**src/rtl/spectrum_collector.sv**
```systemverilog
// Collects streamed FFT bins into parallel real/imag arrays, hands a frame-aligned
// mask to the downstream filter and waits (with a watchdog) for it to finish.
module spectrum_collector #(
  parameter int DATA_WIDTH = 16,
  parameter int N          = 16,
  parameter int TIMEOUT    = 255,
  parameter int IDX_W      = $clog2(N)
) (
  input  logic                         clk,
  input  logic                         reset,
  input  logic                         in_valid,
  output logic                         in_ready,
  input  logic signed [DATA_WIDTH-1:0] in_real,
  input  logic signed [DATA_WIDTH-1:0] in_imag,
  input  logic                         in_last,
  input  logic [0:N-1]                 mask_in,
  input  logic                         mask_load,
  output logic signed [DATA_WIDTH-1:0] real_bus [0:N-1],
  output logic signed [DATA_WIDTH-1:0] imag_bus [0:N-1],
  output logic [0:N-1]                 mask_out,
  output logic                         start_filter,
  input  logic                         filter_done,
  output logic                         frame_err,
  output logic [15:0]                  frame_count
);

  localparam int WD_W = $clog2(TIMEOUT + 1);

  typedef enum logic [1:0] {FILL, ISSUE, WAIT} state_t;

  state_t           state;
  logic [IDX_W-1:0] wr_ptr;
  logic [0:N-1]     mask_shadow;
  logic [WD_W-1:0]  watchdog;
  logic             accept;
  logic             frame_end;

  assign in_ready  = (state == FILL) && !reset;
  assign accept    = in_valid && in_ready;
  assign frame_end = in_last || (wr_ptr == IDX_W'(N - 1));

  always_ff @(posedge clk or posedge reset) begin
    if (reset) begin
      state        <= FILL;
      wr_ptr       <= '0;
      mask_out     <= '1;
      mask_shadow  <= '1;
      start_filter <= 1'b0;
      frame_err    <= 1'b0;
      frame_count  <= '0;
      watchdog     <= '0;
      // NOTE: the bin arrays drive the filter directly, so they are reset like
      // any other output register instead of being left as uninitialised storage.
      for (int i = 0; i < N; i++) begin
        real_bus[i] <= '0;
        imag_bus[i] <= '0;
      end
    end else begin
      start_filter <= 1'b0;
      frame_err    <= 1'b0;
      if (mask_load) mask_shadow <= mask_in;

      case (state)
        FILL: begin
          if (accept) begin
            // An early last bin also clears the tail so stale bins never reach the filter.
            for (int i = 0; i < N; i++) begin
              if (i == int'(wr_ptr)) begin
                real_bus[i] <= in_real;
                imag_bus[i] <= in_imag;
              end else if (in_last && i > int'(wr_ptr)) begin
                real_bus[i] <= '0;
                imag_bus[i] <= '0;
              end
            end
            wr_ptr <= wr_ptr + 1'b1;
            if (frame_end) begin
              state        <= ISSUE;
              start_filter <= 1'b1;
              mask_out     <= mask_shadow;
              frame_count  <= frame_count + 16'd1;
              watchdog     <= '0;
              frame_err    <= !(in_last && wr_ptr == IDX_W'(N - 1));
            end
          end
        end

        // The watchdog counts cycles since start_filter, so the ISSUE cycle is the first.
        ISSUE: begin
          state    <= WAIT;
          wr_ptr   <= '0;
          watchdog <= WD_W'(1);
        end

        WAIT: begin
          if (filter_done) begin
            state  <= FILL;
            wr_ptr <= '0;
          end else if (watchdog == WD_W'(TIMEOUT - 1)) begin
            state     <= FILL;
            wr_ptr    <= '0;
            frame_err <= 1'b1;
          end else begin
            watchdog <= watchdog + 1'b1;
          end
        end

        default: state <= FILL;
      endcase
    end
  end

endmodule

```
**config.mk**
```make
export PLATFORM = ihp-sg13g2
export DESIGN_NAME = spectrum_collector
export DESIGN_NICKNAME = d
export VERILOG_FILES = /design/src/rtl/spectrum_collector.sv
export SDC_FILE = /design/constraint.sdc
export NUM_CORES = 1
export LEC_CHECK = 0
export BUFFER_PORTS_ARGS = -buffer_cell sg13g2_buf_2
export CAP_MARGIN = 20
export CORE_MARGIN = 20
export CORE_UTILIZATION = 45
export DETAILED_ROUTE_END_ITERATION = 6
export PLACE_DENSITY_LB_ADDON = 0.3
export SYNTH_ARGS = -nofsm -noshare
export SYNTH_HDL_FRONTEND = slang
export SYNTH_SLANG_ARGS = --single-unit
```
**constraint.sdc**
```tcl
create_clock -name clk -period 30.2 [get_ports clk]
set_clock_uncertainty 0.2 [all_clocks]
set_input_delay 1.51 -clock clk [delete_from_list [all_inputs] [get_ports clk]]
set_output_delay 1.51 -clock clk [all_outputs]
set_load 0.01 [all_outputs]
```
==> reports/metrics.yaml, run 1 <==
cp_common_cell: "buf_1"
dp_hpwl_um: 93600
synth_top_cell_by_area: "dfrbpq_1"
grt.metal2_usage_pct: 28.3
routed-via-count: 19000
finalHoldViolations: 0
comb_power_share_pct: 11.3
synthCells: 2164
avgViaCountPerCell: 6.38
min_to: "mask_out[10]"
pwr-share-seq_pct: 56.9
core_mm2: 0.0923
drive_gt1_share_pct: 24.1
vdd_drop_max_mv: 0.706
reg2reg_slack_ns: 27.66
drtIter0Drc: 1295
clock_power_share_pct: 31.8
cts_tree: "built"
wl_metal2_um: 56900
hold_class: "register to register"
drcViolationCount: 0
worst_ep_required_time_ns: 30.17
firstDrtPassIters: 5
synth-seq-cells: 576
max_stage_delay_ns: 0.25
critical-path-top-delay-family: "buffers and inverters"
num_rows: 80
setup_viol: 0
fp.dieH_um: 346
clk_latency_ns: 0.35
synth_cell_type_count: 32
reg2reg_depth: 9
path_depth: 12
tns_ns: 0
startpoint_type: "primary input"
total_power_w: 0.00220
r2r_end: "real_bus[96]"
grt_pass1_vias: 19300
worst-path-max-fanout: 8
grt_use_metal3_pct: 21.4
drv_cap: 0
antenna_left: 0
p_leak_nw: 2890
run_status: "complete, but fails checks"
max_slew.worst_pin.slew_ns: 0.812
antenna_found_initial: 0
numCtsBuffers: 89
synth_nets: 2218
maxClockFrequency_mhz: 255
grt_util_metal4_pct: 0.355
wl_per_cell_um: 39.6
grt_pass1_wl_um: 164000
diodes: 0
postCtsSetupBuffers: 0
nets: 3027
path_clk_slew_ns: 0.02
drv_fanout: 1
top_usage_layer: "Metal2"
post_synth.cell_area_avg_um2: 19.4
violations: "max-fanout violations"
internal_power_w: 0.00176
ys_seq_area_share_pct: 67.2
slew_headroom_pct: 67.6
synth_ff_type: "dfrbpq_1"
n_tap_cell: 0
cts_hold_buf: 0
power_per_cell_area_mw_per_mm2: 42.1
stdcell_count: 2979
routed-wl-metal4_um: 4110
postLayoutCoreUtil_pct: 56.7
initial_core_util_pct: 45.5
netlist_area_mm2: 0.0420
grt_start_max_net_pins: 17
fin_crit_ns: 3.92
dp.cells: 2882
cts.sinks: 576
power.switching_w: 0.000434
track_usage_pct: 12.3
grt_overflow: 0
drt_wl_total_um: 118000
htreeDepth: 4
worstPathArrival_ns: 3.88
holdCritStartpoint: "mask_shadow[10]"
dieArea_mm2: 0.119
finalCritPeriodShare_pct: 13.0
synthTopCellsByArea: "dfrbpq_1 (67%), a22oi_1 (5.9%), o21ai_1 (5.5%)"
io_buffers: 600
cts_buffer_depth: 3
wl_metal3_um: 56900
critPathBufInv: 12
final_max_slew_viol_count: 0
area_growth_pct: 24.5
cp-end-kind: "asynchronous set/reset pin"
crit_type: "primary input to asynchronous set/reset pin"
worstPathCellList: "buf_2 > inv_1 > buf_1 > buf_1 > buf_1 > buf_1 > buf_1 > buf_1 > buf_1 > buf_1 > buf_1 > buf_1"
setup_ws_ns: 26.28
dpl_worst_slack_ns: 25.90
post_cts_resized: 0
hold_depth: 2
worst_path_max_delay_cell: "buf_1"
die_x_um: 346
reg2reg_from: "state[0]"
p_sw_share_pct: 19.7
ios: 601
place_congestion: 0.609
yosysTopAreaCellShare_pct: 67.2
synth_warnings: 1
cts-root-buf: "buf_16"
rsz0062_at_grt: "false"
-- logic make-up after synthesis --
family,count (synthesis),share of synthesized area [%]
xor gates and xnor gates,20,0.691
DFF,576,67.2
and+or+nand+nor,459,9.42
buffers and inverters,532,8.63
AOI/OAI and AO/OA,574,14.0
muxes,3,0.130
-- power by group through the flow --
| stage | registers [W] | logic (W) | clock network [W] |
|---|---|---|---|
| 2_1_floorplan | 0.00129 | 0.0000985 | 0 |
| 3_5_place_dp | 0.00126 | 0.000249 | 0 |
| 6_report | 0.00125 | 0.000249 | 0.000699 |
| 3_3_place_gp | 0.00126 | 0.000242 | 0 |
| 5_1_grt | 0.00126 | 0.000270 | 0.000723 |
| 4_1_cts | 0.00125 | 0.000250 | 0.000697 |
-- cell type report --
| cell class | instances | area, um2 |
|---|---|---|
| Sequential cell | 576 | 28200 |
| Timing Repair Buffer | 899 | 7610 |
| Fill cell | 4690 | 40000 |
| Inverter | 351 | 1910 |
| Clock buffer | 97 | 4400 |
| Multi-Input combinational cell | 1056 | 10200 |
-- cell usage after synthesis (2+ instances only) --
master and n:
xor2_1 6, nand4_1 13, nand2_1 161, xnor2_1 14, nor3_1 3, nor3_2 6, buf_8 10, and3_1 3
dfrbpq_1 576, nor4_1 3, buf_2 98, o21ai_1 256, nor2b_1 66, nor2_1 27, mux2_1 3, inv_1 349
buf_4 8, or2_1 6, inv_2 2, buf_1 65, nor2_2 8, a21oi_1 22, and2_1 6, nor4_2 2
a22oi_1 228, a21o_1 67, nand2b_1 43, nand3_1 109
-- flip-flops by register name (all words and copies together), names as in the netlist, 2 cells and up --
| signal | count |
|---|---|
| imag_bus | 256 |
| real_bus | 256 |
| frame_count | 16 |
| mask_out | 16 |
| mask_shadow | 16 |
| watchdog | 8 |
| wr_ptr | 4 |
| state | 2 |
-- routing by layer --
| layer | part of all wire, % | vias to the layer above |
|---|---|---|
| Metal1 | - | 9216 |
| Metal2 | 48 | 9233 |
| Metal3 | 48 | 556 |
| Metal4 | 3.5 | 12 |
| Metal5 | 0.048 | - |
-- worst reg2reg max path: cells and delay by family (launching register included) --
kind	cells	stage delay, ns
simple gates	3	1.02
buf+inv	5	0.84
flops	1	0.23
compound gates	1	0.12
-- worst max-delay path by stage --
stage	from	end
finish	reset	real_bus[109]
global route	reset	real_bus[109]
global placement	reset	real_bus[102]
floorplan	reset	frame_count[0]
detailed placement	reset	real_bus[102]
CTS	reset	real_bus[109]
-- placed cells by master, fill, tap and decap left out, types with 2 or more instances in the layout --
cell type	instances
a21o_1	67
a21oi_1	22
a22oi_1	228
and2_1	6
and3_1	3
buf_1	299
buf_16	97
buf_2	600
dfrbpq_1	576
inv_1	349
inv_2	2
mux2_1	3
nand2_1	161
nand2b_1	43
nand3_1	109
nand4_1	13
nor2_1	27
nor2_2	8
nor2b_1	66
nor3_1	3
nor3_2	6
nor4_1	3
nor4_2	2
o21ai_1	256
or2_1	6
xnor2_1	14
xor2_1	6
-- per-stage QoR --
| stage | hold WS, ns | cell area, um2 |
|---|---|---|
| 2_1_floorplan | 0.0626 | 42000 |
| 3_3_place_gp | 0.0684 | 47900 |
| 3_5_place_dp | 0.0764 | 47900 |
| 4_1_cts | 0.0823 | 52300 |
| 5_1_grt | 0.0897 | 52300 |
| 6_report | 0.0775 | 52300 |
No activity file was read; power rests on OpenSTA's default activity.
==> run 2: changes to the inputs <==
Clock period 30.2 ns to 3.51 ns, I/O delays scaled along.
==> run 2 against run 1 <==
The flow still finishes with violations (max-fanout violations). Wire length rose by 1.5%. Via count rose by 2.8%. Sequential cell count did not move. Die area did not move. Sequential share of layout area fell by 1.2 points. Sequential power rose to 8.6 times the previous value. Critical endpoint is now real_bus[176]. Highest routed layer unchanged.
==> reports/metrics.yaml, run 2 (synthesized netlist as in run 1, its figures left out) <==
initial_core_util_pct: 45.5  # unchanged
antenna_found_initial: 0  # unchanged
finalHoldViolations: 0  # unchanged
num_rows: 80  # unchanged
power.switching_w: 0.00380  # +780%
power_per_cell_area_mw_per_mm2: 356  # +750%
routed-via-count: 19600  # +2.8%
postLayoutCellArea_mm2: 0.0535  # +2.2%
ios: 601  # unchanged
io_buffers: 600  # unchanged
total_power_w: 0.0190  # +760%
clock_power_share_pct: 31.5  # -0.3 points
max_stage_delay_ns: 0.53  # +0.28 ns
maxClockFrequency_mhz: 417
track_usage_pct: 12.6  # +0.26 points
final_max_slew_viol_count: 0  # unchanged
largestRegisters: "imag_bus x256, real_bus x256"
area_growth_pct: 27.3
startpoint_type: "primary input"
setup_viol: 0  # unchanged
path_clk_slew_ns: 0.02  # about the same
comb_power_share_pct: 11.8  # +0.5 points
run_status: "complete, but fails checks"
drv_fanout: 1  # unchanged
internal_power_w: 0.0152  # +760%
htreeDepth: 4  # unchanged
hold_class: "register to register"
dp.cells: 2892  # +0.35%
grt_pass1_vias: 19900  # +2.8%
cp_common_cell: "buf_1"
final_cell_mix: "buf_2 (602), dfrbpq_1 (576), inv_1 (348)"
cts_buffer_depth: 3  # unchanged
diodes: 0  # unchanged
drt_wl_total_um: 120000  # +1.5%
cp-end-kind: "register"
p_leak_nw: 2840  # -1.9%
worst_path_max_delay_cell: "nand4_1"
grt_start_max_net_pins: 17  # unchanged
max_slew.worst_pin.slew_ns: 0.556  # -0.256 ns
postCtsSetupBuffers: 0  # unchanged
worst-path-max-fanout: 8  # unchanged
finalCritPeriodShare_pct: 68.3
drtIter0Drc: 1329  # +2.6%
n_fill_cell: 4625  # -1.4%
dpl-instance-area_mm2: 0.0480  # +0.17%
firstDrtPassIters: 5  # unchanged
n_tap_cell: 0  # unchanged
cts_tree: "built"
stdcell_count: 3055  # +2.6%
tns_ns: 0  # unchanged
p_sw_share_pct: 20.0  # +0.26 points
place_congestion: 0.613  # +0.66%
nets: 3103  # +2.5%
rsz0062_at_grt: "false"
layout_commonest_cell: "buf_2"
crit_type: "primary input to register"
numCtsBuffers: 89  # unchanged
dieArea_mm2: 0.119  # unchanged
core_mm2: 0.0923  # unchanged
clk_latency_ns: 0.34  # about the same
slew_headroom_pct: 77.8  # +10 points
grt_pass1_wl_um: 168000  # +2.0%
multi_input_area_mm2: 0.0102  # unchanged
pwr-share-seq_pct: 56.7  # -0.2 points
cts.sinks: 576  # unchanged
grt_overflow: 0  # unchanged
antenna_left: 0  # unchanged
worstPathArrival_ns: 2.41  # -1.47 ns
drv_cap: 0  # unchanged
worst_ep_required_time_ns: 3.52  # -26.65 ns
fp.dieH_um: 346  # unchanged
avgViaCountPerCell: 6.40  # +0.27%
fin_crit_ns: 2.40
worstPathCellList: "dlygate4sd3_1 > buf_2 > nor3_2 > nand4_1 > or2_1 > buf_1 > buf_1 > buf_1 > buf_1 > nand2_1 > o21ai_1"
drcViolationCount: 0  # unchanged
wl_per_cell_um: 39.2  # -1.1%
die_x_um: 346  # unchanged
seq_area_mm2: 0.0282  # unchanged
drive_gt1_share_pct: 23.6  # -0.50 points
violations: "max-fanout violations"
cts-root-buf: "buf_16"
vdd_drop_max_mv: 7.85  # +1000%
dp_hpwl_um: 93300  # -0.31%
[run 2: cell count changes in the layout (fill, tap and decap cells not counted), sizes merged]
cell / delta
dlygate4sd3: +66
buf: +10
[run 2: cell type report]
class | instances | share of cell area [%]
flip-flops and latches | 576 | 52.8
repair buffers | 975 | 16.4
clock buffers | 97 | 8.23
inverters | 351 | 3.59
multi-input cells | 1056 | 19.0
[run 2: critical path, delay by kind of cell]
kind / cells / cell delay [ns]
simple gates: 4 / 1.04
compound gates: 1 / 0.07
buf+inv: 6 / 1.11
[run 2: timing repair]
action                                 CTS  global route
hold buffers                            66             0
gates resized for setup                  0             0
endpoints found under the hold margin  256             0
setup endpoints to repair                0             0
[run 2: power by group through the flow]
stage	Sequential (W)	Combinational, W	Clock, W
finish	0.0108	0.00224	0.00600
global route	0.0108	0.00243	0.00624
CTS	0.0108	0.00223	0.00601
detailed placement	0.0108	0.00217	0
global placement	0.0108	0.00213	0
floorplan	0.0109	0.000847	0
[run 2: final timing paths]
path	depth (start not counted)	end	start	slack, ns
max	11	real_bus[176]	reset	1.11
min	2	mask_out[8]	mask_shadow[8]	0.08
max reg2reg	9	real_bus[176]	state[1]	1.18
min reg2reg	2	mask_out[8]	mask_shadow[8]	0.08
max in group asynchronous	8	imag_bus[32]	reset	1.67
min in group asynchronous	3	watchdog[1]	reset	0.31
[run 2: routing by layer]
layer / global-route usage [%] / vias up / wire, um
Metal1: - / 9377 / -
Metal2: 29.1 / 9565 / 57500
Metal3: 21.5 / 609 / 57000
Metal4: 0.529 / 4 / 5160
Metal5: 0 / - / 18
[run 2: per-stage QoR]
| step | hold WS (ns) | utilization [%] | setup slack (ns) |
|---|---|---|---|
| after floorplan | 0.0520 | - | 0.463 |
| after global placement | 0.0689 | 52.0 | 1.22 |
| after detailed placement | 0.0753 | 52.0 | 1.18 |
| after CTS | 0.0363 | 57.9 | 1.18 |
| after global routing | 0.00327 | 57.9 | 0.985 |
| final | 0.0753 | 57.9 | 1.11 |
==> run 3: changes to the inputs <==
Settings changed: ABC_AREA set to 1.
Clock period 3.51 ns to 2.4 ns, I/O delays scaled along.
==> run 3 against run 2 <==
Highest routed layer unchanged. The flow still finishes with violations (max-fanout violations). Wire length is 0.44% higher. Critical path type unchanged. Critical path depth stayed put. Worst hold slack better by 0.0088 ns. Synthesized cell count is 2.4% lower. Synthesized area is 3.2% lower. Utilization is 1.5 points higher.
==> reports/metrics.yaml, run 3 <==
drt_wl_total_um: 120000  # +0.44%
synth_cell_type_count: 24  # -25%
firstDrtPassIters: 5  # unchanged
ys_seq_area_share_pct: 69.4  # +2.2 points
diodes: 0  # unchanged
htreeDepth: 4  # unchanged
fp.dieH_um: 341  # -1.4%
holdCritStartpoint: "mask_shadow[13]"
drv_cap: 0  # unchanged
num_rows: 78  # -2.5%
final_cell_mix: "buf_2 (620), dfrbpq_1 (576), o21ai_1 (543)"
cts_tree: "built"
finalCritPeriodShare_pct: 86.7
synth_nets: 2166  # -2.3%
antenna_left: 0  # unchanged
worstPathArrival_ns: 2.07  # -0.34 ns
grt_start_max_net_pins: 17  # unchanged
initial_core_util_pct: 46.0  # +0.47 points
p_leak_nw: 2660  # -6.5%
nets: 3067  # -1.2%
cts_hold_buf: 61  # -7.6%
reg2reg_from: "state[0]"
rsz0062_at_grt: "false"
drtIter0Drc: 1149  # -14%
tns_ns: 0  # unchanged
synth_warnings: 1  # unchanged
crit_type: "primary input to register"
post_synth.cell_area_avg_um2: 19.3  # -0.81%
largestRegisters: "imag_bus x256, real_bus x256"
netlist_area_mm2: 0.0407  # -3.2%
hold_class: "register to register"
grt_overflow: 0  # unchanged
run_status: "complete, but fails checks"
place_congestion: 0.629  # +2.6%
total_power_w: 0.0305  # +61%
core_mm2: 0.0885  # -4.2%
ios: 601  # unchanged
io_buffers: 600  # unchanged
seq_area_mm2: 0.0282  # unchanged
post_cts_resized: 0  # unchanged
cts-root-buf: "buf_16"
grt_pass1_wl_um: 169000  # +0.76%
maxClockFrequency_mhz: 480
slew_headroom_pct: 77.9  # about the same
multi_input_area_mm2: 0.0104  # +2.4%
synth_top_cell_by_area: "dfrbpq_1"
grt_pass1_vias: 19300  # -2.7%
clk_latency_ns: 0.33  # about the same
wl_per_cell_um: 39.8  # +1.6%
violations: "max-fanout violations"
max_slew.worst_pin.slew_ns: 0.555  # -0.000357 ns
cts_buffer_depth: 3  # unchanged
numCtsBuffers: 89  # unchanged
finalHoldViolations: 0  # unchanged
fin_crit_ns: 2.08
synth_common_cells: "dfrbpq_1 (576), o21ai_1 (543), nand2_1 (532), inv_1 (124), buf_1 (102)"
postCtsSetupBuffers: 0  # unchanged
synth_ff_type: "dfrbpq_1"
drv_fanout: 1  # unchanged
yosysMostFrequentCell: "dfrbpq_1"
setup_ws_ns: 0.318  # -0.793 ns
path_clk_slew_ns: 0.02  # about the same
dpl_worst_slack_ns: 0.416  # -0.761 ns
whs_ns: 0.0841  # +0.00879 ns
cts.sinks: 576  # unchanged
worst_ep_required_time_ns: 2.39  # -1.13 ns
avgViaCountPerCell: 6.41  # +0.10%
synth-seq-cells: 576  # unchanged
worst-path-max-fanout: 7  # -1
n_tap_cell: 0  # unchanged
area_growth_pct: 29.2
stdcell_count: 3019  # -1.2%
setup_viol: 0  # unchanged
power_per_cell_area_mw_per_mm2: 581  # +63%
die_x_um: 341  # -1.4%
final_max_slew_viol_count: 0  # unchanged
n_fill_cell: 4388  # -5.1%
synthTopCellsByArea: "dfrbpq_1 (69%), o21ai_1 (12%), nand2_1 (9.5%)"
routed-via-count: 19300  # -1.1%
startpoint_type: "primary input"
reg2reg_slack_ns: 0.39  # -0.79 ns
drcViolationCount: 0  # unchanged
layout_commonest_cell: "buf_2"
yosysTopAreaCellShare_pct: 69.4  # +2.2 points
cp-end-kind: "register"
dp_hpwl_um: 94500  # +1.2%
synthCells: 2112  # -2.4%
dieArea_mm2: 0.116  # -2.8%
startpoint: "reset"
antenna_found_initial: 0  # unchanged
track_usage_pct: 13.0  # +0.40 points
vdd_drop_max_mv: 16.2  # +110%
drive_gt1_share_pct: 24.4  # +0.88 points
dp.cells: 2861  # -1.1%
-- run 3: cell count changes after synthesis, sizes merged, moves of 11 or more --
cell    previous run  this run
nor2              35        61
a22oi            228         7
a21o              67         1
buf              181       163
nand2b            43         4
o21ai            256       543
inv              351       124
nand4             13         2
nand2            162       535
nand3            109        46
nor2b             66         0
-- run 3: worst paths after layout --
path / end / cells past startpoint
worst max-delay path: real_bus[8] / 11
worst min register to register: mask_out[13] / 2
max in group asynchronous: imag_bus[111] / 10
min in group asynchronous: wr_ptr[2] / 4
worst min-delay path: mask_out[13] / 2
worst max register to register: real_bus[8] / 9
-- run 3: metal layers --
layer / wire, um / up-vias / track usage [%]
Metal5: 162 / - / 0
Metal4: 5160 / 17 / 0.389
Metal3: 55300 / 639 / 21.5
Metal2: 59600 / 9502 / 31.1
Metal1: - / 9186 / -
-- run 3: stage by stage --
stage,utilization [%],area [um2]
after global routing,59.4,52500
after CTS,59.4,52500
after floorplan,-,40700
final,59.4,52500
after detailed placement,53.3,47100
after global placement,53.3,47100
-- run 3: worst max-delay path, cell delays in order --
cell	delay (ns)
dlygate4sd3_1	0.37
buf_2	0.14
inv_16	0.04
nand3_1	0.20
buf_1	0.20
nor2_1	0.25
inv_1	0.18
buf_1	0.24
buf_1	0.19
nand2_1	0.07
o21ai_1	0.06
-- run 3: report_power, final --
group | switching [W] | internal (W) | total, W
Clock | 0.00289 | 0.00586 | 0.00876
Combinational | 0.00271 | 0.00185 | 0.00455
Sequential | 0.00108 | 0.0161 | 0.0172
-- run 3: layout make-up --
type                    count  share of cell area, %
clock buffers              97                   8.38
inverters                 124                   1.34
repair buffers            973                   16.7
flip-flops and latches    576                   53.7
multi-input cells        1249                   19.8
-- run 3: cell families (layout without fill, tap and decap cells) --
kind of cell              count (synthesis)  after routing  synth area share, %
xor gates and xnor gates                 15             15                0.535
buffers and inverters                   287           1194                 5.01
DFF                                     576            576                 69.4
AOI/OAI and AO/OA                       579            579                 13.0
and+or+nand+nor                         655            655                 12.1
